### config.mk
export PLATFORM = ihp-sg13g2
export DESIGN_NAME = hazard_ctrl
export DESIGN_NICKNAME = d
export VERILOG_FILES = /design/src/rtl/hazard_pkg.sv /design/src/rtl/hazard_ctrl_md_busy_cnt.sv /design/src/rtl/hazard_ctrl.sv
export SDC_FILE = /design/constraint.sdc
export NUM_CORES = 1
export LEC_CHECK = 0
export ABC_AREA = 1
export BUFFER_PORTS_ARGS = -buffer_cell sg13g2_buf_4
export CAP_MARGIN = 30
export CORE_MARGIN = 20
export CORE_UTILIZATION = 49
export DETAILED_ROUTE_END_ITERATION = 16
export GPL_ROUTABILITY_DRIVEN = 0
export PLACE_DENSITY = 0.73
export SYNTH_ARGS = -nofsm -noshare
export SYNTH_HDL_FRONTEND = slang
export SYNTH_SLANG_ARGS = --single-unit
### constraint.sdc
create_clock -name clk -period 1.22 [get_ports clk]
set_input_delay 0.244 -clock clk [delete_from_list [all_inputs] [get_ports clk]]
set_output_delay 0.244 -clock clk [all_outputs]
set_load 0.03 [all_outputs]
### src/rtl/hazard_pkg.sv
// Shared types, constants and scoreboard helpers for the D-stage hazard controller.
package hazard_pkg;

  localparam int unsigned HZ_REG_AW    = 5;
  localparam int unsigned HZ_TW        = 2;
  localparam int unsigned MULT_CYC_DEF = 5;
  localparam int unsigned DIV_CYC_DEF  = 10;
  localparam int unsigned CNT_W_DEF    = 4;

  localparam logic [HZ_TW-1:0] TUSE_NONE = '1;
  localparam logic [HZ_TW-1:0] TNEW_ALU  = HZ_TW'(1);
  localparam logic [HZ_TW-1:0] TNEW_LOAD = HZ_TW'(2);
  localparam logic [HZ_TW-1:0] TNEW_LINK = HZ_TW'(0);

  typedef struct packed {
    logic [HZ_REG_AW-1:0] dst;
    logic [HZ_TW-1:0]     tnew;
  } stage_rec_t;

  // Advance a record one stage: result gets one cycle closer, floor at 0.
  function automatic stage_rec_t rec_age(input stage_rec_t r);
    stage_rec_t o;
    o.dst  = r.dst;
    o.tnew = (r.tnew != '0) ? r.tnew - HZ_TW'(1) : '0;
    return o;
  endfunction

  // True when a source operand needs a value some in-flight stage cannot yet forward.
  function automatic logic src_hazard(input logic [HZ_REG_AW-1:0] src,
                                      input logic [HZ_TW-1:0]     tuse,
                                      input stage_rec_t           e,
                                      input stage_rec_t           m,
                                      input stage_rec_t           w);
    logic hit;
    hit = ((e.dst == src) && (e.tnew > tuse)) ||
          ((m.dst == src) && (m.tnew > tuse)) ||
          ((w.dst == src) && (w.tnew > tuse));
    return (tuse != TUSE_NONE) && (src != '0) && hit;
  endfunction

endpackage

### src/rtl/hazard_ctrl_md_busy_cnt.sv
// Loadable down-counter tracking outstanding multiply/divide latency.
module md_busy_cnt #(
  parameter int unsigned CNT_W = 4
) (
  input  logic             clk,
  input  logic             reset_n,
  input  logic             i_load,
  input  logic [CNT_W-1:0] i_load_val,
  output logic             o_busy
);

  logic [CNT_W-1:0] r_cnt;
  logic             r_busy;
  logic [CNT_W-1:0] w_cnt_nxt;

  always_comb begin
    w_cnt_nxt = r_cnt;
    if (i_load)
      w_cnt_nxt = i_load_val;
    else if (r_cnt != '0)
      w_cnt_nxt = r_cnt - CNT_W'(1);
  end

  // Busy flag registered alongside the count so it is never a decode of the counter.
  always_ff @(posedge clk or negedge reset_n) begin
    if (!reset_n) begin
      r_cnt  <= '0;
      r_busy <= 1'b0;
    end else begin
      r_cnt  <= w_cnt_nxt;
      r_busy <= (w_cnt_nxt != '0);
    end
  end

  assign o_busy = r_busy;

endmodule

### src/rtl/hazard_ctrl.sv
// Tuse/Tnew stall controller: shadow E/M/W destination records plus MDU busy interlock.
module hazard_ctrl
  import hazard_pkg::*;
#(
  parameter int unsigned REG_AW   = HZ_REG_AW,
  parameter int unsigned TW       = HZ_TW,
  parameter int unsigned MULT_CYC = MULT_CYC_DEF,
  parameter int unsigned DIV_CYC  = DIV_CYC_DEF,
  parameter int unsigned CNT_W    = CNT_W_DEF
) (
  input  logic              clk,
  input  logic              reset_n,
  input  logic              d_valid,
  input  logic [REG_AW-1:0] d_rs,
  input  logic [REG_AW-1:0] d_rt,
  input  logic [TW-1:0]     d_tuse_rs,
  input  logic [TW-1:0]     d_tuse_rt,
  input  logic [REG_AW-1:0] d_dst,
  input  logic [TW-1:0]     d_tnew,
  input  logic              d_md_start,
  input  logic              d_md_div,
  input  logic              d_md_use,
  output logic              stall,
  output logic              stall_rs,
  output logic              stall_rt,
  output logic              stall_md,
  output logic              busy
);

  stage_rec_t       r_e;
  stage_rec_t       r_m;
  stage_rec_t       r_w;
  logic             w_busy;
  logic             w_md_load;
  logic [CNT_W-1:0] w_md_val;

  assign stall_rs = d_valid & src_hazard(d_rs, d_tuse_rs, r_e, r_m, r_w);
  assign stall_rt = d_valid & src_hazard(d_rt, d_tuse_rt, r_e, r_m, r_w);
  assign stall_md = d_valid & d_md_use & w_busy;
  assign stall    = stall_rs | stall_rt | stall_md;
  assign busy     = w_busy;

  // A stalled D instruction becomes a bubble in E; older records age toward W.
  always_ff @(posedge clk or negedge reset_n) begin
    if (!reset_n) begin
      r_e <= '0;
      r_m <= '0;
      r_w <= '0;
    end else begin
      r_e <= (d_valid && !stall) ? stage_rec_t'{dst: d_dst, tnew: d_tnew} : '0;
      r_m <= rec_age(r_e);
      r_w <= rec_age(r_m);
    end
  end

  assign w_md_load = d_valid & d_md_start & ~stall;
  assign w_md_val  = d_md_div ? CNT_W'(DIV_CYC) : CNT_W'(MULT_CYC);

  md_busy_cnt #(
    .CNT_W (CNT_W)
  ) u_md_busy_cnt (
    .clk        (clk),
    .reset_n    (reset_n),
    .i_load     (w_md_load),
    .i_load_val (w_md_val),
    .o_busy     (w_busy)
  );

endmodule

### ihp-sg13g2_excerpts/config.mk
# Some lines of ihp-sg13g2/config.mk
# The design's config.mk overrides what is set with ?=.
export DONT_USE_CELLS += \
sg13g2_lgcp_1 \
sg13g2_sighold \
sg13g2_slgcp_1 \
sg13g2_dfrbp_2
export IO_PLACER_V ?= Metal2
export IO_PLACER_H ?= Metal3
export CORE_MARGIN ?= 17.5
export PLACE_DENSITY ?= 0.65
export MIN_ROUTING_LAYER    ?= Metal2
export MAX_ROUTING_LAYER    ?= Metal5
### ihp-sg13g2_excerpts/tech.lef
# Some lines of ihp-sg13g2/lef/sg13g2_tech.lef
LAYER Metal2
  TYPE ROUTING ;
  DIRECTION VERTICAL ;
  PITCH 0.48 ;
  WIDTH 0.20 ;
END Metal2
LAYER Metal3
  TYPE ROUTING ;
  DIRECTION HORIZONTAL ;
  PITCH 0.42 ;
  WIDTH 0.20 ;
END Metal3
LAYER Metal4
  TYPE ROUTING ;
  DIRECTION VERTICAL ;
  PITCH 0.48 ;
  WIDTH 0.20 ;
END Metal4
LAYER Metal5
  TYPE ROUTING ;
  DIRECTION HORIZONTAL ;
  PITCH 0.42 ;
  WIDTH 0.20 ;
END Metal5
# Some lines of ihp-sg13g2/lef/sg13g2_stdcell.lef
SITE CoreSite
  CLASS CORE ;
  SIZE 0.48 BY 3.78 ;
END CoreSite
### ihp-sg13g2_excerpts/setRC.tcl
# Some lines of ihp-sg13g2/setRC.tcl
# kohm/um and pF/um, for estimates until the routed wires are extracted.
set_layer_rc -layer Metal2 -resistance 2.53519E-03 -capacitance 1.69121E-04
set_layer_rc -layer Metal3 -resistance 1.54329E-03 -capacitance 1.82832E-04
set_layer_rc -layer Metal4 -resistance 6.31424E-04 -capacitance 1.66454E-04
set_layer_rc -layer Metal5 -resistance 6.84051E-04 -capacitance 8.57431E-05
set_wire_rc -signal -resistance 2.07259E-03 -capacitance 1.73072E-04
set_wire_rc -clock -resistance 2.48603E-03 -capacitance 1.44812E-04
### ihp-sg13g2_excerpts/cells.lib
/* An excerpt, not the whole library; the values are those that the flow read. It holds, for a
   selection of cell families, the type with the most total area after synthesis of run 1. It also
   covers part of the worst setup path after synthesis of run 1. Delay tables are given for some
   arcs of that path. Everything else is left out. */
/* ihp-sg13g2/lib/sg13g2_stdcell_typ_1p20V_25C.lib */
library (sg13g2_stdcell_typ_1p20V_25C) {
  delay_model : table_lookup;
  capacitive_load_unit (1,pf);
  leakage_power_unit : "1pW";
  time_unit : "1ns";
  voltage_unit : "1V";
  input_threshold_pct_fall : 50;
  input_threshold_pct_rise : 50;
  nom_temperature : 25;
  nom_voltage : 1.2;
  output_threshold_pct_fall : 50;
  output_threshold_pct_rise : 50;
  slew_lower_threshold_pct_fall : 20;
  slew_lower_threshold_pct_rise : 20;
  slew_upper_threshold_pct_fall : 80;
  slew_upper_threshold_pct_rise : 80;
  operating_conditions (sg13g2_stdcell_typ_1p20V_25C) {
    process : 1;
    temperature : 25;
    voltage : 1.2;
  }
  lu_table_template (TIMING_DELAY_7x7ds1) {
    variable_1 : input_net_transition;
    variable_2 : total_output_net_capacitance;
  }
  cell (sg13g2_a21oi_2) {
    area : 14.5152;
    pin (Y) {
      direction : "output";
      function : "!((A1*A2)+B1)";
      max_capacitance : 0.6;
      timing () {
        related_pin : "A1";
        timing_sense : negative_unate;
        timing_type : combinational;
        cell_rise (TIMING_DELAY_7x7ds1) {
          index_1 ("0.0186, 0.0966, 0.174, 0.3294, 0.6408, 1.263, 2.5074");
          index_2 ("0.001, 0.0468, 0.078, 0.1296, 0.216, 0.36, 0.6");
          values ( \
            "0.0426892, 0.17852, 0.269002, 0.418546, 0.668609, 1.08553, 1.78121", \
            "0.0672979, 0.210893, 0.301835, 0.45173, 0.702437, 1.11971, 1.81559", \
            "0.0802396, 0.238021, 0.330107, 0.480263, 0.7311, 1.14825, 1.84389", \
            "0.0951889, 0.285704, 0.384, 0.537452, 0.789222, 1.20678, 1.90207", \
            "0.110399, 0.361723, 0.476112, 0.64425, 0.905577, 1.32634, 2.02224", \
            "0.124845, 0.46811, 0.612654, 0.813549, 1.10723, 1.55231, 2.25791", \
            "0.1438, 0.608124, 0.804323, 1.06648, 1.4228, 1.93615, 2.69882" \
          );
        }
      }
    }
    pin (A1) {
      direction : "input";
      capacitance : 0.00581304;
    }
    pin (A2) {
      direction : "input";
      capacitance : 0.00608028;
    }
    pin (B1) {
      direction : "input";
      capacitance : 0.00564011;
    }
  }
  cell (sg13g2_dfrbpq_1) {
    area : 48.9888;
    cell_leakage_power : 510.516;
    pin (Q) {
      direction : "output";
      function : "IQ";
      max_capacitance : 0.3;
    }
    pin (CLK) {
      direction : "input";
      capacitance : 0.00276968;
    }
    pin (D) {
      direction : "input";
      capacitance : 0.00141962;
    }
    pin (RESET_B) {
      direction : "input";
      capacitance : 0.00508666;
    }
    ff (IQ,IQN) {
      clear : "RESET_B'";
      clocked_on : "CLK";
      next_state : "D";
    }
  }
  cell (sg13g2_inv_1) {
    area : 5.4432;
    cell_leakage_power : 63.0032;
    pin (Y) {
      direction : "output";
      function : "!(A)";
      max_capacitance : 0.3;
    }
    pin (A) {
      direction : "input";
      capacitance : 0.00286745;
    }
  }
  cell (sg13g2_nand2_1) {
    area : 7.2576;
    cell_leakage_power : 81.2456;
    pin (Y) {
      direction : "output";
      function : "!(A*B)";
      max_capacitance : 0.3;
    }
    pin (A) {
      direction : "input";
      capacitance : 0.00288593;
    }
    pin (B) {
      direction : "input";
      capacitance : 0.00297812;
    }
  }
  cell (sg13g2_nor2_1) {
    area : 7.2576;
    cell_leakage_power : 82.9235;
    pin (Y) {
      direction : "output";
      function : "!(A+B)";
      max_capacitance : 0.3;
    }
    pin (A) {
      direction : "input";
      capacitance : 0.00304068;
    }
    pin (B) {
      direction : "input";
      capacitance : 0.00291906;
    }
  }
  cell (sg13g2_nor2_2) {
    area : 10.8864;
    pin (Y) {
      direction : "output";
      function : "!(A+B)";
      max_capacitance : 0.3;
      timing () {
        related_pin : "B";
        timing_sense : negative_unate;
        timing_type : combinational;
        cell_rise (TIMING_DELAY_7x7ds1) {
          index_1 ("0.0186, 0.0966, 0.174, 0.3294, 0.6408, 1.263, 2.5074");
          index_2 ("0.001, 0.0234, 0.039, 0.0648, 0.108, 0.18, 0.3");
          values ( \
            "0.0310609, 0.0993172, 0.144975, 0.219761, 0.344584, 0.552478, 0.899323", \
            "0.0515849, 0.133242, 0.179925, 0.255235, 0.380412, 0.588677, 0.935714", \
            "0.062146, 0.161613, 0.212425, 0.289809, 0.415365, 0.623506, 0.970105", \
            "0.0767924, 0.204997, 0.266687, 0.354271, 0.486423, 0.696637, 1.04305", \
            "0.0960221, 0.26652, 0.346924, 0.456857, 0.612191, 0.839146, 1.19266", \
            "0.121341, 0.34647, 0.454533, 0.599503, 0.797765, 1.07213, 1.46405", \
            "0.153764, 0.45101, 0.594452, 0.790402, 1.05603, 1.41106, 1.90204" \
          );
        }
      }
    }
    pin (A) {
      direction : "input";
      capacitance : 0.00580332;
    }
    pin (B) {
      direction : "input";
      capacitance : 0.00560432;
    }
  }
  cell (sg13g2_xnor2_1) {
    area : 14.5152;
    cell_leakage_power : 194.767;
    pin (Y) {
      direction : "output";
      function : "!(A^B)";
      max_capacitance : 0.3;
    }
    pin (A) {
      direction : "input";
      capacitance : 0.00562179;
    }
    pin (B) {
      direction : "input";
      capacitance : 0.00508831;
    }
  }
}
# [After elaboration in Yosys (flattened, before gate mapping)]
# Cells that the tools add are included.
[word_totals] ff_bits=26 latchBits=0 ramBits=0 rom_bits=0 inputBits=27 out_inout_bits=5 wordCells=62 memories=0
[op_classes] add_sub_neg=3 n_mul=0 div_mod_pow=0 n_lt_le_gt_ge=6 n_eq_ne=8 shifts=0 n_mux=6 bitwise=9 n_reduce_logical=22
[op_table] operator="5-bit == test" count=6
[op_table] operator="2-bit greater-than comparator" count=6
[op_table] operator="4-bit two-way mux" count=3
[op_table] operator="1-bit logical AND" count=11
[op_table] operator="5-bit nonzero test" count=2
[op_table] operator="4-bit nonzero test" count=2
[op_table] operator="7-bit two-way mux" count=1
[op_table] operator="1-bit AND" count=6
[op_table] operator="1-bit logical OR" count=4
[op_table] operator="2-bit two-way mux" count=2
[op_table] operator="2-bit inequality test, second input constant" count=2
[op_table] operator="2-bit nonzero test" count=2
[op_table] operator="2-bit by 1-bit subtractor with 2-bit output, second input constant" count=2
[op_table] operator="4-bit by 1-bit subtractor with 4-bit output, second input constant" count=1
[op_table] operator="1-bit bitwise OR" count=2
[op_table] operator="1-bit logical NOT" count=1
[op_table] operator="1-bit inverter" count=1

# [Longest topological paths before layout]
# Gate-level depths: netlist of run 1.
[depth] depth_word=12 depth_mapped=14 ltp_nobuf=13

# [Cells and area by module]
# A second synthesis of run 1 with hierarchy kept.
[hier_totals] hier_cells=172 area_unflattened_um2=2708.7
[modules_own_cells] mod="hazard_ctrl" instances=1 cells_per_inst=142 area_each_um2=2237.0 seq_area_each_um2=1028.8
[modules_own_cells] mod="md_busy_cnt" instances=1 cells_per_inst=30 area_each_um2=471.7 seq_area_each_um2=244.9

# [Least setup slack after synthesis of run 1]
# Ideal clock, no wire load.
[synth_path] kind="input -> register" from="in d_tuse_rt[0]" to="reg u_md_busy_cnt.r_busy, in the netlist u_md_busy_cnt.o_busy" setup_time_ns=0.119 arrival_ns=1.006 required_ns=1.101 slack_ns=0.094 stages=14 path_buffers=1 cell_sequence="inv_4 nand2_2 nand2_2 nand2_1 nor2b_1 nand2_1 nand3_1 a21oi_2 nand3_1 buf_4 nor2b_2 nor2b_1 nor2_2 nand2_2"
[synth_between] elab_chain_cells=12 word_cells_on_any_way=18 cone_classes="3 x order compare; 1 x eq/ne; 1 x mux; 5 x bitwise; 8 x reduce/logical"
[synth_rtl] item="from (decl)" line_no="hazard_ctrl.sv:17" source="input logic [TW-1:0] d_tuse_rt,"
[synth_rtl] item="2-bit greater-than comparator, on equally long branches" line_no="hazard_pkg.sv:35, hazard_pkg.sv:36"
[synth_rtl] item="1-bit logical AND, on equally long branches" line_no="hazard_pkg.sv:35, hazard_pkg.sv:36"
[synth_rtl] item="1-bit logical OR" line_no="hazard_pkg.sv:35" source="hit = ((e.dst == src) && (e.tnew > tuse)) ||"
[synth_rtl] item="1-bit logical OR" line_no="hazard_pkg.sv:36" source="((m.dst == src) && (m.tnew > tuse)) ||"
[synth_rtl] item="1-bit logical AND *" line_no="hazard_pkg.sv:38" source="return (tuse != TUSE_NONE) && (src != '0) && hit;"
[synth_rtl] item="1-bit AND *" line_no="hazard_ctrl.sv:38" source="assign stall_rt = d_valid & src_hazard(d_rt, d_tuse_rt, r_e, r_m, r_w);"
[synth_rtl] item="1-bit bitwise OR * (2 in series)" line_no="hazard_ctrl.sv:40" source="assign stall = stall_rs | stall_rt | stall_md;"
[synth_rtl] item="1-bit inverter *" line_no="hazard_ctrl.sv:56" source="assign w_md_load = d_valid & d_md_start & ~stall;"
[synth_rtl] item="1-bit AND *" line_no="hazard_ctrl.sv:56"
[synth_rtl] item="4-bit two-way mux *" line_no="hazard_ctrl_md_busy_cnt.sv:18" source="if (i_load)"
[synth_rtl] item="4-bit nonzero test *" line_no="hazard_ctrl_md_busy_cnt.sv:31" source="r_busy <= (w_cnt_nxt != '0);"
[synth_rtl] item="to (signal assigned)" line_no="hazard_ctrl_md_busy_cnt.sv:31"
[synth_rtl] item="to (decl)" line_no="hazard_ctrl_md_busy_cnt.sv:13" source="logic r_busy;"
# Every way passes the cells marked *; elsewhere a longest branch is shown, timed or not.

# [Final worst setup path of run 1]
[layout_path] from="reg r_w[6] in the netlist's numbering" to="out stall"
[layout_between] elab_chain_cells=7 word_cells_on_any_way=12 cone_classes="2 x eq/ne; 4 x bitwise; 6 x reduce/logical"
[layout_rtl] item="from (decl)" line_no="hazard_ctrl.sv:32" source="stage_rec_t r_w;"
[layout_rtl] item="from (signal assigned)" line_no="hazard_ctrl.sv:52" source="r_w <= rec_age(r_m);"
[layout_rtl] item="5-bit == test" line_no="hazard_pkg.sv:37" source="((w.dst == src) && (w.tnew > tuse));"
[layout_rtl] item="1-bit logical AND" line_no="hazard_pkg.sv:37"
[layout_rtl] item="1-bit logical OR" line_no="hazard_pkg.sv:36"
[layout_rtl] item="1-bit logical AND" line_no="hazard_pkg.sv:38"
[layout_rtl] item="1-bit AND, on equally long branches" line_no="hazard_ctrl.sv:37, hazard_ctrl.sv:38"
[layout_rtl] item="1-bit bitwise OR * (2 in series)" line_no="hazard_ctrl.sv:40"
[layout_rtl] item="to (decl)" line_no="hazard_ctrl.sv:23" source="output logic stall,"
# Marked as above.

# [Use of the excerpt's cells after synthesis of run 1]
[synth_cells_by_type] cell="dfrbpq_1" count=26 total_area_um2=1273.7
[synth_cells_by_type] cell="xnor2_1" count=20 total_area_um2=290.3
[synth_cells_by_type] cell="nand2_1" count=34 total_area_um2=246.8
[synth_cells_by_type] cell="nor2_1" count=18 total_area_um2=130.6
[synth_cells_by_type] cell="inv_1" count=16 total_area_um2=87.1
[synth_cells_by_type] cell="a21oi_2" count=1 total_area_um2=14.5
[synth_cells_by_type] cell="nor2_2" count=1 total_area_um2=10.9
[synth_cells_by_type] cell="other types (15)" count=59 total_area_um2=614.9
[synth_cells_by_type] cell="total" count=175 total_area_um2=2668.8

# [Worst setup path after synthesis of run 1, arc by arc]
# Ideal clock, no wire load.
[synth_launch] kind="input -> register" port_arrival_ns=0.2440
[synth_arcs] cell="inv_4" pins="A -> Y" edges="rise -> fall" input_slew_ns=0.0000 load_pF=0.0112 arc_delay_ns=0.0179 out_arrival_ns=0.2619
[synth_arcs] cell="nand2_2" pins="A -> Y" edges="fall -> rise" input_slew_ns=0.0120 load_pF=0.0060 arc_delay_ns=0.0258 out_arrival_ns=0.2877
[synth_arcs] cell="nand2_2" pins="B -> Y" edges="rise -> fall" input_slew_ns=0.0320 load_pF=0.0028 arc_delay_ns=0.0417 out_arrival_ns=0.3294
[synth_arcs] cell="nand2_1" pins="A -> Y" edges="fall -> rise" input_slew_ns=0.0243 load_pF=0.0030 arc_delay_ns=0.0301 out_arrival_ns=0.3596
[synth_arcs] cell="nor2b_1" pins="A -> Y" edges="rise -> fall" input_slew_ns=0.0302 load_pF=0.0029 arc_delay_ns=0.0296 out_arrival_ns=0.3892
[synth_arcs] cell="nand2_1" pins="B -> Y" edges="fall -> rise" input_slew_ns=0.0239 load_pF=0.0031 arc_delay_ns=0.0343 out_arrival_ns=0.4235
[synth_arcs] cell="nand3_1" pins="C -> Y" edges="rise -> fall" input_slew_ns=0.0270 load_pF=0.0087 arc_delay_ns=0.1067 out_arrival_ns=0.5303
[synth_arcs] cell="a21oi_2" pins="A1 -> Y" edges="fall -> rise" input_slew_ns=0.0960 load_pF=0.0088 arc_delay_ns=0.0914 out_arrival_ns=0.6216
[synth_arcs] cell="nand3_1" pins="A -> Y" edges="rise -> fall" input_slew_ns=0.0767 load_pF=0.0036 arc_delay_ns=0.0794 out_arrival_ns=0.7010
[synth_arcs] cell="buf_4" pins="A -> X" edges="fall -> fall" input_slew_ns=0.0638 load_pF=0.0255 arc_delay_ns=0.1012 out_arrival_ns=0.8022
[synth_arcs] cell="nor2b_2" pins="A -> Y" edges="fall -> rise" input_slew_ns=0.0355 load_pF=0.0094 arc_delay_ns=0.0609 out_arrival_ns=0.8631
[synth_arcs] cell="nor2b_1" pins="A -> Y" edges="rise -> fall" input_slew_ns=0.0594 load_pF=0.0055 arc_delay_ns=0.0459 out_arrival_ns=0.9090
[synth_arcs] cell="nor2_2" pins="B -> Y" edges="fall -> rise" input_slew_ns=0.0321 load_pF=0.0086 arc_delay_ns=0.0586 out_arrival_ns=0.9676
[synth_arcs] cell="nand2_2" pins="A -> Y" edges="rise -> fall" input_slew_ns=0.0554 load_pF=0.0014 arc_delay_ns=0.0386 out_arrival_ns=1.0062
[synth_path_end] arrival_ns=1.0062 required_ns=1.1006 slack_ns=0.0944

==> out/summary.txt, run 1 <==
Outcome - finished, violations left
Violated checks - negative setup slack
GRT overflow - 0
Post-Syn Instances - 175
Residual DRC - 0
Final hold viol count - 0
Fin crit share - 109.6%
Sequential share of the synthesized area - 47.73%
Worst-Skew Late Latency - 190 ps
Antenna violations before repair - 0
Pwr/cell area - 610.3 nW/um^2
Hold Crit Depth - 2
Routed length per instance - 24.13 microns
Overall power consumption - 2.142 mW
Slew at the pin closest to its max-slew limit - 239.7 ps
CP required - 980 ps
Post-route ant nets - 0
Synth cell types - 22
Post-placement setup slack - -149.6 ps
CTS Buffer Depth - 2
Worst Skew - 7.898 ps
First-pass GRT wire length - 9014 microns
Reg2Reg Depth - 11
Nets - 264
Max Clk Rate - 747.8 MHz
RSZ-0062 raised after global routing - true
CTS tree - built
Relative slew margins - 90.44%
Gr usage total - 6.557%
Vias in the first global route - 1,317
Detailed placement HPWL - 4498 microns
Hold WC Path Type - in2reg
Fin. max-slew vios - 0
Starting DRT DRC Count - 56
CP Data Arrival Time - 1090 ps
Clock sinks - 26
DIE HEIGHT - 113.8 microns
CTS root buf - buf_4
Syn_nets - 202
Detailed Routing Iterations Pass 1 - 4
Final wirelength - 5718 microns
I/O pins - 32
Reg clk slew, reported paths - 50 ps
Vias - 1,310
CP Capture Type - output port
Max-fanout violation count - 0
CTS Hold Buffers Added - 0
Max Cap Viol - 0
Final WS setup - -117.2 ps
H-tree Lvls - 2
Leak - 114.7 nW
YS warnings - 1
CTS buffer count - 5
Average size of a mapped cell - 15.25 sq um
IO buf count - 31
Maximum VDD drop - 3582 uV
Area delta synth->final - 31.48%
Die Footprint - 12,950 sq um
DIE WIDTH - 113.8 microns
Cell area after synthesis - 2669 sq um
Final min period - 1337 ps
Largest net degree at the start of global routing - 9
# setup viols final - 6
Startpoint Class - flip-flop
Flop and latch count out of synthesis - 26
Tapcells - 0
Initial Util - 53.41%
Cell row count - 18
Vias per std cell - 5.527
Crit Path Category - reg2out
Antenna Cells - 0
Crit-path max FO - 3
Share of cells above drive strength 1 - 39.24%
Core ar. - 4997 sq um
## path summary, 6_finish.rpt
path	startpoint	to	slack [ps]
max in group asynchronous	reset_n	r_e[2]	630
min	d_tnew[0]	r_e[0]	200
max	r_w[6]	stall	-120
min in group asynchronous	reset_n	u_md_busy_cnt.o_busy	260
min reg2reg	r_e[2]	r_m[2]	230
max reg2reg	r_w[2]	u_md_busy_cnt.o_busy	-50
## layout by cell type, fill, tap and decap left out
cell type	n
nand2_1	25
a21oi_2	1
a21oi_1	1
buf_8	3
buf_2	6
a22oi_1	4
nor2b_2	2
buf_4	33
nand2b_1	5
inv_1	15
nor3_1	3
a221oi_1	2
nor3_2	2
dfrbpq_1	5
dfrbpq_2	21
nand3_1	7
nor2b_1	10
nand2_2	14
nor2_1	15
buf_1	19
inv_2	5
nand4_1	1
xnor2_1	20
xor2_1	7
o21ai_1	5
inv_4	2
nor2_2	4
## power breakdown
group	switching [mW]	internal [mW]
registers	0.0506	1.30
logic	0.232	0.217
clock network	0.183	0.157
## final cells by class
type                            instances  area, sq um
Clock buffer                            5        72.58
Clock inverter                          2        10.89
Fill cell                             256         1488
Inverter                               20        128.8
Multi-Input combinational cell        128         1315
Sequential cell                        26         1312
Timing Repair Buffer                   56        669.5
## Yosys cell counts
cell | instances | share of area (%)
a21oi_2 | 1 | 0.54
nand2b_1 | 5 | 1.7
nor2_1 | 18 | 4.9
inv_4 | 2 | 0.82
inv_1 | 16 | 3.3
nand2_1 | 34 | 9.2
nor2b_2 | 2 | 0.95
xor2_1 | 7 | 3.8
nand2_2 | 5 | 2.0
a221oi_1 | 2 | 1.1
xnor2_1 | 20 | 11
inv_2 | 2 | 0.54
a21oi_1 | 1 | 0.34
a22oi_1 | 4 | 1.6
o21ai_1 | 5 | 1.7
nor3_1 | 5 | 1.7
nand4_1 | 1 | 0.41
dfrbpq_1 | 26 | 48
nor2b_1 | 10 | 3.4
nand3_1 | 7 | 2.4
buf_4 | 1 | 0.54
nor2_2 | 1 | 0.41
## per-stage QoR
stage	hold WS (ps)	utilization [%]	instances	cell area, sq um	setup TNS (ps)
finish	201.7	70.23	237	3509	-404.8
global placement	228.9	64.23	219	3210	-1031
detailed placement	231.1	64.23	219	3210	-1465
floorplan	219.3	-	175	2669	0
CTS	193.7	68.52	233	3424	-468.9
global route	186.9	70.23	237	3509	-2023
## kinds of logic after synthesis
logic type / share of synthesized area (%)
and+or+nand+nor: 27.13
xor gates and xnor gates: 14.68
DFF: 47.73
buffers and inverters: 5.167
AOI/OAI and AO/OA: 5.297
## metal layers
metal | wire, microns | vias to the layer above | part of all wire, % | global-route usage (%)
Metal4 | 145 | 2 | 2.5 | 0
Metal5 | 2 | - | 0.035 | 0
Metal3 | 2443 | 41 | 43 | 9.664
Metal2 | 3126 | 576 | 55 | 17.58
Metal1 | - | 691 | - | -
## repair_timing
| item | 4_1_cts | 5_1_grt |
|---|---|---|
| gates resized for setup | 27 | 18 |
| endpoints found under the setup margin | 6 | 15 |
| setup buffers | 7 | 4 |
| pin swaps | 5 | 9 |
## sequential cells by signal, summed over array words and instances (netlist names)
signal,count
r_w,7
u_md_busy_cnt.r_cnt,4
u_md_busy_cnt.o_busy,1
r_e,7
r_m,7
## worst max-delay path, stage by stage (launching register included)
cell,delay (ps)
dfrbpq_2,200
buf_2,70
nand2b_1,70
nand3_1,80
nor2_2,100
nand2_2,50
nand3_1,50
nand2_2,60
buf_1,80
nand2_2,50
buf_8,80
Note: power is estimated with default switching activity, not from simulation.
==> run 2, diff against run 1 <==
--- a/config.mk
+++ b/config.mk
@@ -10,9 +10,10 @@
 export CAP_MARGIN = 30
 export CORE_MARGIN = 20
 export CORE_UTILIZATION = 49
+export CTS_BUF_LIST = sg13g2_buf_16
 export DETAILED_ROUTE_END_ITERATION = 16
 export GPL_ROUTABILITY_DRIVEN = 0
-export PLACE_DENSITY = 0.73
+export PLACE_DENSITY = 0.81
 export SYNTH_ARGS = -nofsm -noshare
 export SYNTH_HDL_FRONTEND = slang
 export SYNTH_SLANG_ARGS = --single-unit
==> run 2 against run 1 <==
The flow still finishes with violations (negative setup slack). Highest routed layer unchanged. Core utilization grew 1.2 points. Power grew 23%. Clock power grew 150%. Flip-flop and latch count is the same. Maximum frequency grew 2.5%.
==> out/summary.txt, run 2 (synthesis results as in run 1) <==
Outcome - finished, violations left
Violated checks - negative setup slack
Top Usage Layer GRT - Metal2
CP delay by family, top - simple AND/OR/NAND/NOR gates
Final wirelength - 5546 microns
Util after Layout - 71.39%
Commonest cells after routing, fill and taps aside - 31 x nand2_1, 28 x buf_4, 20 x xnor2_1
Crit Path Category - in2reg
Global routing usage on Metal4 - 0%
# setup viols final - 15
Reg clk slew, reported paths - 20 ps
DIE HEIGHT - 113.8 microns
Slowest stage cell, crit path - nand3_1
Nets - 257
I/O pins - 32
RSZ-0062 raised after global routing - true
CTS Hold Buffers Added - 0
CTS root buf - buf_16
Area delta synth->final - 33.65%
Crit path to - u_md_busy_cnt.o_busy
Fillers - 232
Antenna violations before repair - 0
CP Capture Type - flip-flop
Worst-Skew Late Latency - 140 ps
CTS tree - built
Fin crit share - 106.9%
CP Data Arrival Time - 1320 ps
R2r endpoint - u_md_busy_cnt.o_busy
Cell row count - 18
Residual DRC - 0
Hold WC Path Type - reg2reg
GRT overflow - 0
Post-route insts no fill - 230
Final hold viol count - 0
H-tree Lvls - 2
Routed length per instance - 24.11 microns
GRT Metal2 Usage - 18.30%
Starting DRT DRC Count - 108
First-pass GRT wire length - 8942 microns
Max stage delay on crit path - 150 ps
Antenna Cells - 0
CTS buffer count - 5
Tapcells - 0
Max Clk Rate - 766.4 MHz
Slew at the pin closest to its max-slew limit - 228.8 ps
Clock sinks - 26
Largest net degree at the start of global routing - 9
Biggest regs - r_e: 7 flops, r_m: 7 flops, r_w: 7 flops
Fin Hold WS - 231.4 ps
Metal3 GRT Util - 9.065%
Worst setup path startpoint - d_tuse_rt[1]
Detailed placement HPWL - 4375 microns
Post-route ant nets - 0
Relative slew margins - 90.87%
Max Cap Viol - 0
Core ar. - 4997 sq um
Startpoint Class - input pin
IO buf count - 31
Vias - 1,351
Detailed Routing Iterations Pass 1 - 4
Final WS setup - -84.72 ps
Cell total after placement - 218
CP required - 1240 ps
Reg-to-Reg Start - r_m[2]
DIE WIDTH - 113.8 microns
Reg2Reg Depth - 12
Initial Util - 53.41%
FF-to-FF setup slack - -80 ps
Die Footprint - 12,950 sq um
WP buf/inv - 3
Most common cell on crit path - nand2_1
Pwr/cell area - 738.2 nW/um^2
Leak - 118.0 nW
Levels on crit path - 15
Vias per std cell - 5.874
Max-fanout violation count - 0
Gr usage total - 6.541%
Crit-path max FO - 4
Share of cells above drive strength 1 - 32.17%
Maximum VDD drop - 10,470 uV
Commonest non-fill, non-tap cell in the layout - nand2_1
Fin. max-slew vios - 0
Final min period - 1305 ps
Worst Skew - 1.321 ps
CTS Buffer Depth - 2
Worst path cell trace - buf_4 -> inv_4 -> nand2_1 -> nand2_2 -> nand2_1 -> nor2_1 -> nand2_1 -> nand3_1 -> a21oi_2 -> buf_2 -> nand3_1 -> nor2b_2 -> nor2b_1 -> nor2_2 -> nand2_2
Vias in the first global route - 1,325
Sum Neg Setup Slack - -483.3 ps
run 2: cell count changes in the layout (fill, tap and decap cells not counted), moves of 5 or more:
cell / previous run / this run
dfrbpq_2: 21 / 12
buf_4: 33 / 28
nand2_2: 14 / 8
nand2_1: 25 / 31
buf_16: 0 / 5
dfrbpq_1: 5 / 14
run 2: worst reg2reg max path, stage delays in order (launching register included):
cell      delay [ps]
dfrbpq_2         190
xnor2_1          110
nand2_1           50
nor2b_1           40
nand2_1           40
nand3_1          150
a21oi_2          100
buf_2             90
nand3_1          140
nor2b_2          100
nor2b_1           60
nor2_2            70
nand2_2           50
run 2: worst min path at each step:
| stage | from | endpoint | slack [ps] | cells after the start |
|---|---|---|---|---|
| 6_report | r_e[3] | r_m[3] | 230 | 0 |
| 5_1_grt | r_m[2] | r_w[2] | 230 | 0 |
| 4_1_cts | r_m[2] | r_w[2] | 230 | 0 |
| 3_5_place_dp | r_m[6] | r_w[6] | 230 | 0 |
| 3_3_place_gp | r_m[2] | r_w[2] | 230 | 0 |
| 2_1_floorplan | r_e[3] | r_m[3] | 220 | 0 |
run 2: metal layers:
layer,wire [microns],share of wire [%],vias up
Metal2,3114,56,632
Metal3,2257,41,36
Metal5,50,0.90,-
Metal1,-,-,677
Metal4,123,2.2,6
run 2: repair_timing:
| action | 4_1_cts | 5_1_grt |
|---|---|---|
| setup endpoints to repair | 6 | 15 |
| setup buffers | 5 | 1 |
| pin swaps | 9 | 16 |
| gates resized for setup | 15 | 14 |
run 2: area by class of cell:
| type | count | area (sq um) | area share (%) |
|---|---|---|---|
| Multi-Input combinational cell | 128 | 1288 | 36.11 |
| Inverter | 20 | 132.5 | 3.713 |
| Timing Repair Buffer | 49 | 613.3 | 17.19 |
| Clock inverter | 2 | 10.89 | 0.3052 |
| Clock buffer | 5 | 226.8 | 6.358 |
| Sequential cell | 26 | 1295 | 36.32 |
run 2: stage by stage:
step	setup slack (ps)	power, mW	cell area, sq um
6_report	-84.72	2.633	3567
4_1_cts	-69.46	2.626	3524
5_1_grt	-217.2	2.723	3567
3_3_place_gp	-102.3	1.738	3199
3_5_place_dp	-136.2	1.758	3199
2_1_floorplan	94.37	1.602	2669
run 2: power breakdown:
part / internal, mW / switching, mW
sequential: 1.30 / 0.0477
clock: 0.601 / 0.243
combinational: 0.214 / 0.223
==> run 3, diff against run 2 <==
--- a/config.mk
+++ b/config.mk
@@ -5,7 +5,6 @@
 export SDC_FILE = /design/constraint.sdc
 export NUM_CORES = 1
 export LEC_CHECK = 0
-export ABC_AREA = 1
 export BUFFER_PORTS_ARGS = -buffer_cell sg13g2_buf_4
 export CAP_MARGIN = 30
 export CORE_MARGIN = 20
@@ -13,7 +12,7 @@
 export CTS_BUF_LIST = sg13g2_buf_16
 export DETAILED_ROUTE_END_ITERATION = 16
 export GPL_ROUTABILITY_DRIVEN = 0
-export PLACE_DENSITY = 0.81
+export PLACE_DENSITY = 0.82
 export SYNTH_ARGS = -nofsm -noshare
 export SYNTH_HDL_FRONTEND = slang
 export SYNTH_SLANG_ARGS = --single-unit
==> run 3 against run 2 <==
The run still ends with negative setup slack unresolved. Wire length down 9.7%. Core utilization shrank 0.77 points. First-iteration DRC count up 57%. Sequential power rose by 3%. Via count decreased by 14%. Sequential share of layout area grew 1.5 points. Register-to-register slack better by 30 ps. Non-clock buffer count grew 5.
==> out/summary.txt, run 3 <==
H-tree Lvls - 2
First-pass GRT wire length - 7747 microns
Fin. max-slew vios - 0
Final hold viol count - 0
Final wirelength - 5010 microns
DIE WIDTH - 111.8 microns
Outcome - finished, violations left
Flop and latch count out of synthesis - 26
Vias per std cell - 5.923
RSZ-0062 raised after global routing - true
Worst Skew - 1.244 ps
Area of the multi-input gates - 1192 sq um
Hold Crit Depth - 0
Core ar. - 4866 sq um
Violated checks - negative setup slack
Relative slew margins - 91.70%
Max Cap Viol - 0
Die Footprint - 12,500 sq um
IO buf count - 31
Fillers - 217
Post-route ant nets - 0
CTS tree - built
Post-synth top flop - dfrbpq_1
Cell total after placement - 184
Detailed placement HPWL - 3964 microns
Gr usage total - 5.762%
Area delta synth->final - 36.06%
CTS Buffer Depth - 2
Reg area - 1299 sq um
Detailed Routing Iterations Pass 1 - 4
CP Data Arrival Time - 1090 ps
Max-fanout violation count - 0
Routed length per instance - 25.56 microns
Maximum VDD drop - 8127 uV
Leak - 119.1 nW
Reg2Reg Depth - 8
Tapcells - 0
GRT overflow - 0
Hold WC Path Type - reg2reg
Util after Layout - 70.62%
YS warnings - 1
Synth top area share - 50.43%
Largest net degree at the start of global routing - 9
Antenna Cells - 0
Cell row count - 18
CP Capture Type - output port
Pwr/cell area - 767.2 nW/um^2
Syn_nets - 165
Vias in the first global route - 1,165
Startpoint Class - input pin
Synth cell types - 23
I/O pins - 32
CTS buffer count - 5
Clock sinks - 26
Biggest regs - r_e: 7 flops, r_m: 7 flops, r_w: 7 flops
Crit-path max FO - 4
Fin crit share - 109.5%
Sequential share of the synthesized area - 50.43%
Initial Util - 51.90%
Final WS setup - -115.7 ps
Average size of a mapped cell - 18.30 sq um
DIE HEIGHT - 111.8 microns
Post-Syn Instances - 138
Crit Path Category - in2out
Vias - 1,161
Commonest cells after routing, fill and taps aside - 28 x buf_4, 24 x xor2_1, 21 x buf_1
Residual DRC - 0
CP required - 980 ps
CTS root buf - buf_16
Cell area after synthesis - 2526 sq um
# setup viols final - 14
Antenna violations before repair - 0
Starting DRT DRC Count - 170
Reg clk slew, reported paths - 20 ps
Dominant cell by count in the synthesized netlist - dfrbpq_1
Share of cells above drive strength 1 - 28.57%
Worst-Skew Late Latency - 130 ps
Commonest non-fill, non-tap cell in the layout - buf_4
Max Clk Rate - 748.7 MHz
Nets - 223
Final min period - 1336 ps
Yosys top cell by area - dfrbpq_1
Synth top cells by count - 26 x dfrbpq_1, 24 x xor2_1, 8 x and3_1, 8 x inv_1, 8 x nor2_1
Top post-synthesis cells by area - dfrbpq_1 50%, xor2_1 14%, and3_1 4.0%
Post-route insts no fill - 196
Slew at the pin closest to its max-slew limit - 208.1 ps
Post-placement setup slack - -190.3 ps
run 3: cell count changes after synthesis, sizes merged, moves of 10 or more:
cell and delta:
nor2 -11, xnor2 -15, xor2 +17, nand2 -36
nor2b -10, inv -12
run 3: cell type report:
class / count / area share, %
clock buffers: 5 / 6.600
clock inverters: 2 / 0.3168
inverters: 8 / 1.320
multi-input cells: 101 / 34.69
flip-flops and latches: 26 / 37.80
repair buffers: 54 / 19.27
run 3: final timing paths:
path                              start                endpoint  slack [ps]
worst max-delay path            d_rt[2]                   stall        -120
worst min-delay path             r_e[3]                  r_m[3]         230
worst max register to register   r_w[4]                  r_e[6]         -50
worst min register to register   r_e[3]                  r_m[3]         230
max in group asynchronous       reset_n                  r_e[0]         630
min in group asynchronous       reset_n  u_md_busy_cnt.r_cnt[3]         320
run 3: through the flow:
step / power [mW] / cell area, sq um / TNS, ps / hold WS (ps)
3_5_place_dp: 1.782 / 3079 / -2344 / 231.4
4_1_cts: 2.630 / 3368 / -529.1 / 231.3
5_1_grt: 2.718 / 3436 / -2626 / 231.1
6_report: 2.637 / 3436 / -728.1 / 231.0
2_1_floorplan: 1.610 / 2527 / 0 / 219.3
3_3_place_gp: 1.754 / 3079 / -1663 / 228.6
run 3: logic make-up (layout without fill, tap and decap cells):
group,count (synthesis),count (layout),share of synthesized area [%]
AND/OR/NAND/NOR,50,50,19.18
AO/OA/AOI/OAI,17,17,7.184
XOR/XNOR,29,29,16.67
buffers and inverters,11,69,2.945
multiplexers,5,5,3.592
flip-flops,26,26,50.43
run 3: layer usage:
layer	GRT usage [%]	vias up	wire, microns
Metal1	-	615	-
Metal2	15.58	495	2504
Metal3	8.406	51	2179
Metal4	0.03925	0	326
Metal5	0	-	0
run 3: critical path: stages:
cell	delay, ps
buf_4	80
xor2_1	120
nor3_2	60
nand4_1	50
nand3_1	130
a221oi_1	240
inv_2	70
buf_8	90
run 3: timing repair:
action | 4_1_cts | 5_1_grt
setup buffers | 3 | 5
endpoints found under the hold margin | 0 | 0
setup endpoints to repair | 15 | 15
pin swaps | 9 | 17
hold buffers | 0 | 0
gates resized for setup | 13 | 10
run 3: power breakdown:
part / internal (mW) / switching, mW / total (mW)
Combinational: 0.234 / 0.182 / 0.416
Clock: 0.601 / 0.226 / 0.827
Sequential: 1.32 / 0.0712 / 1.39
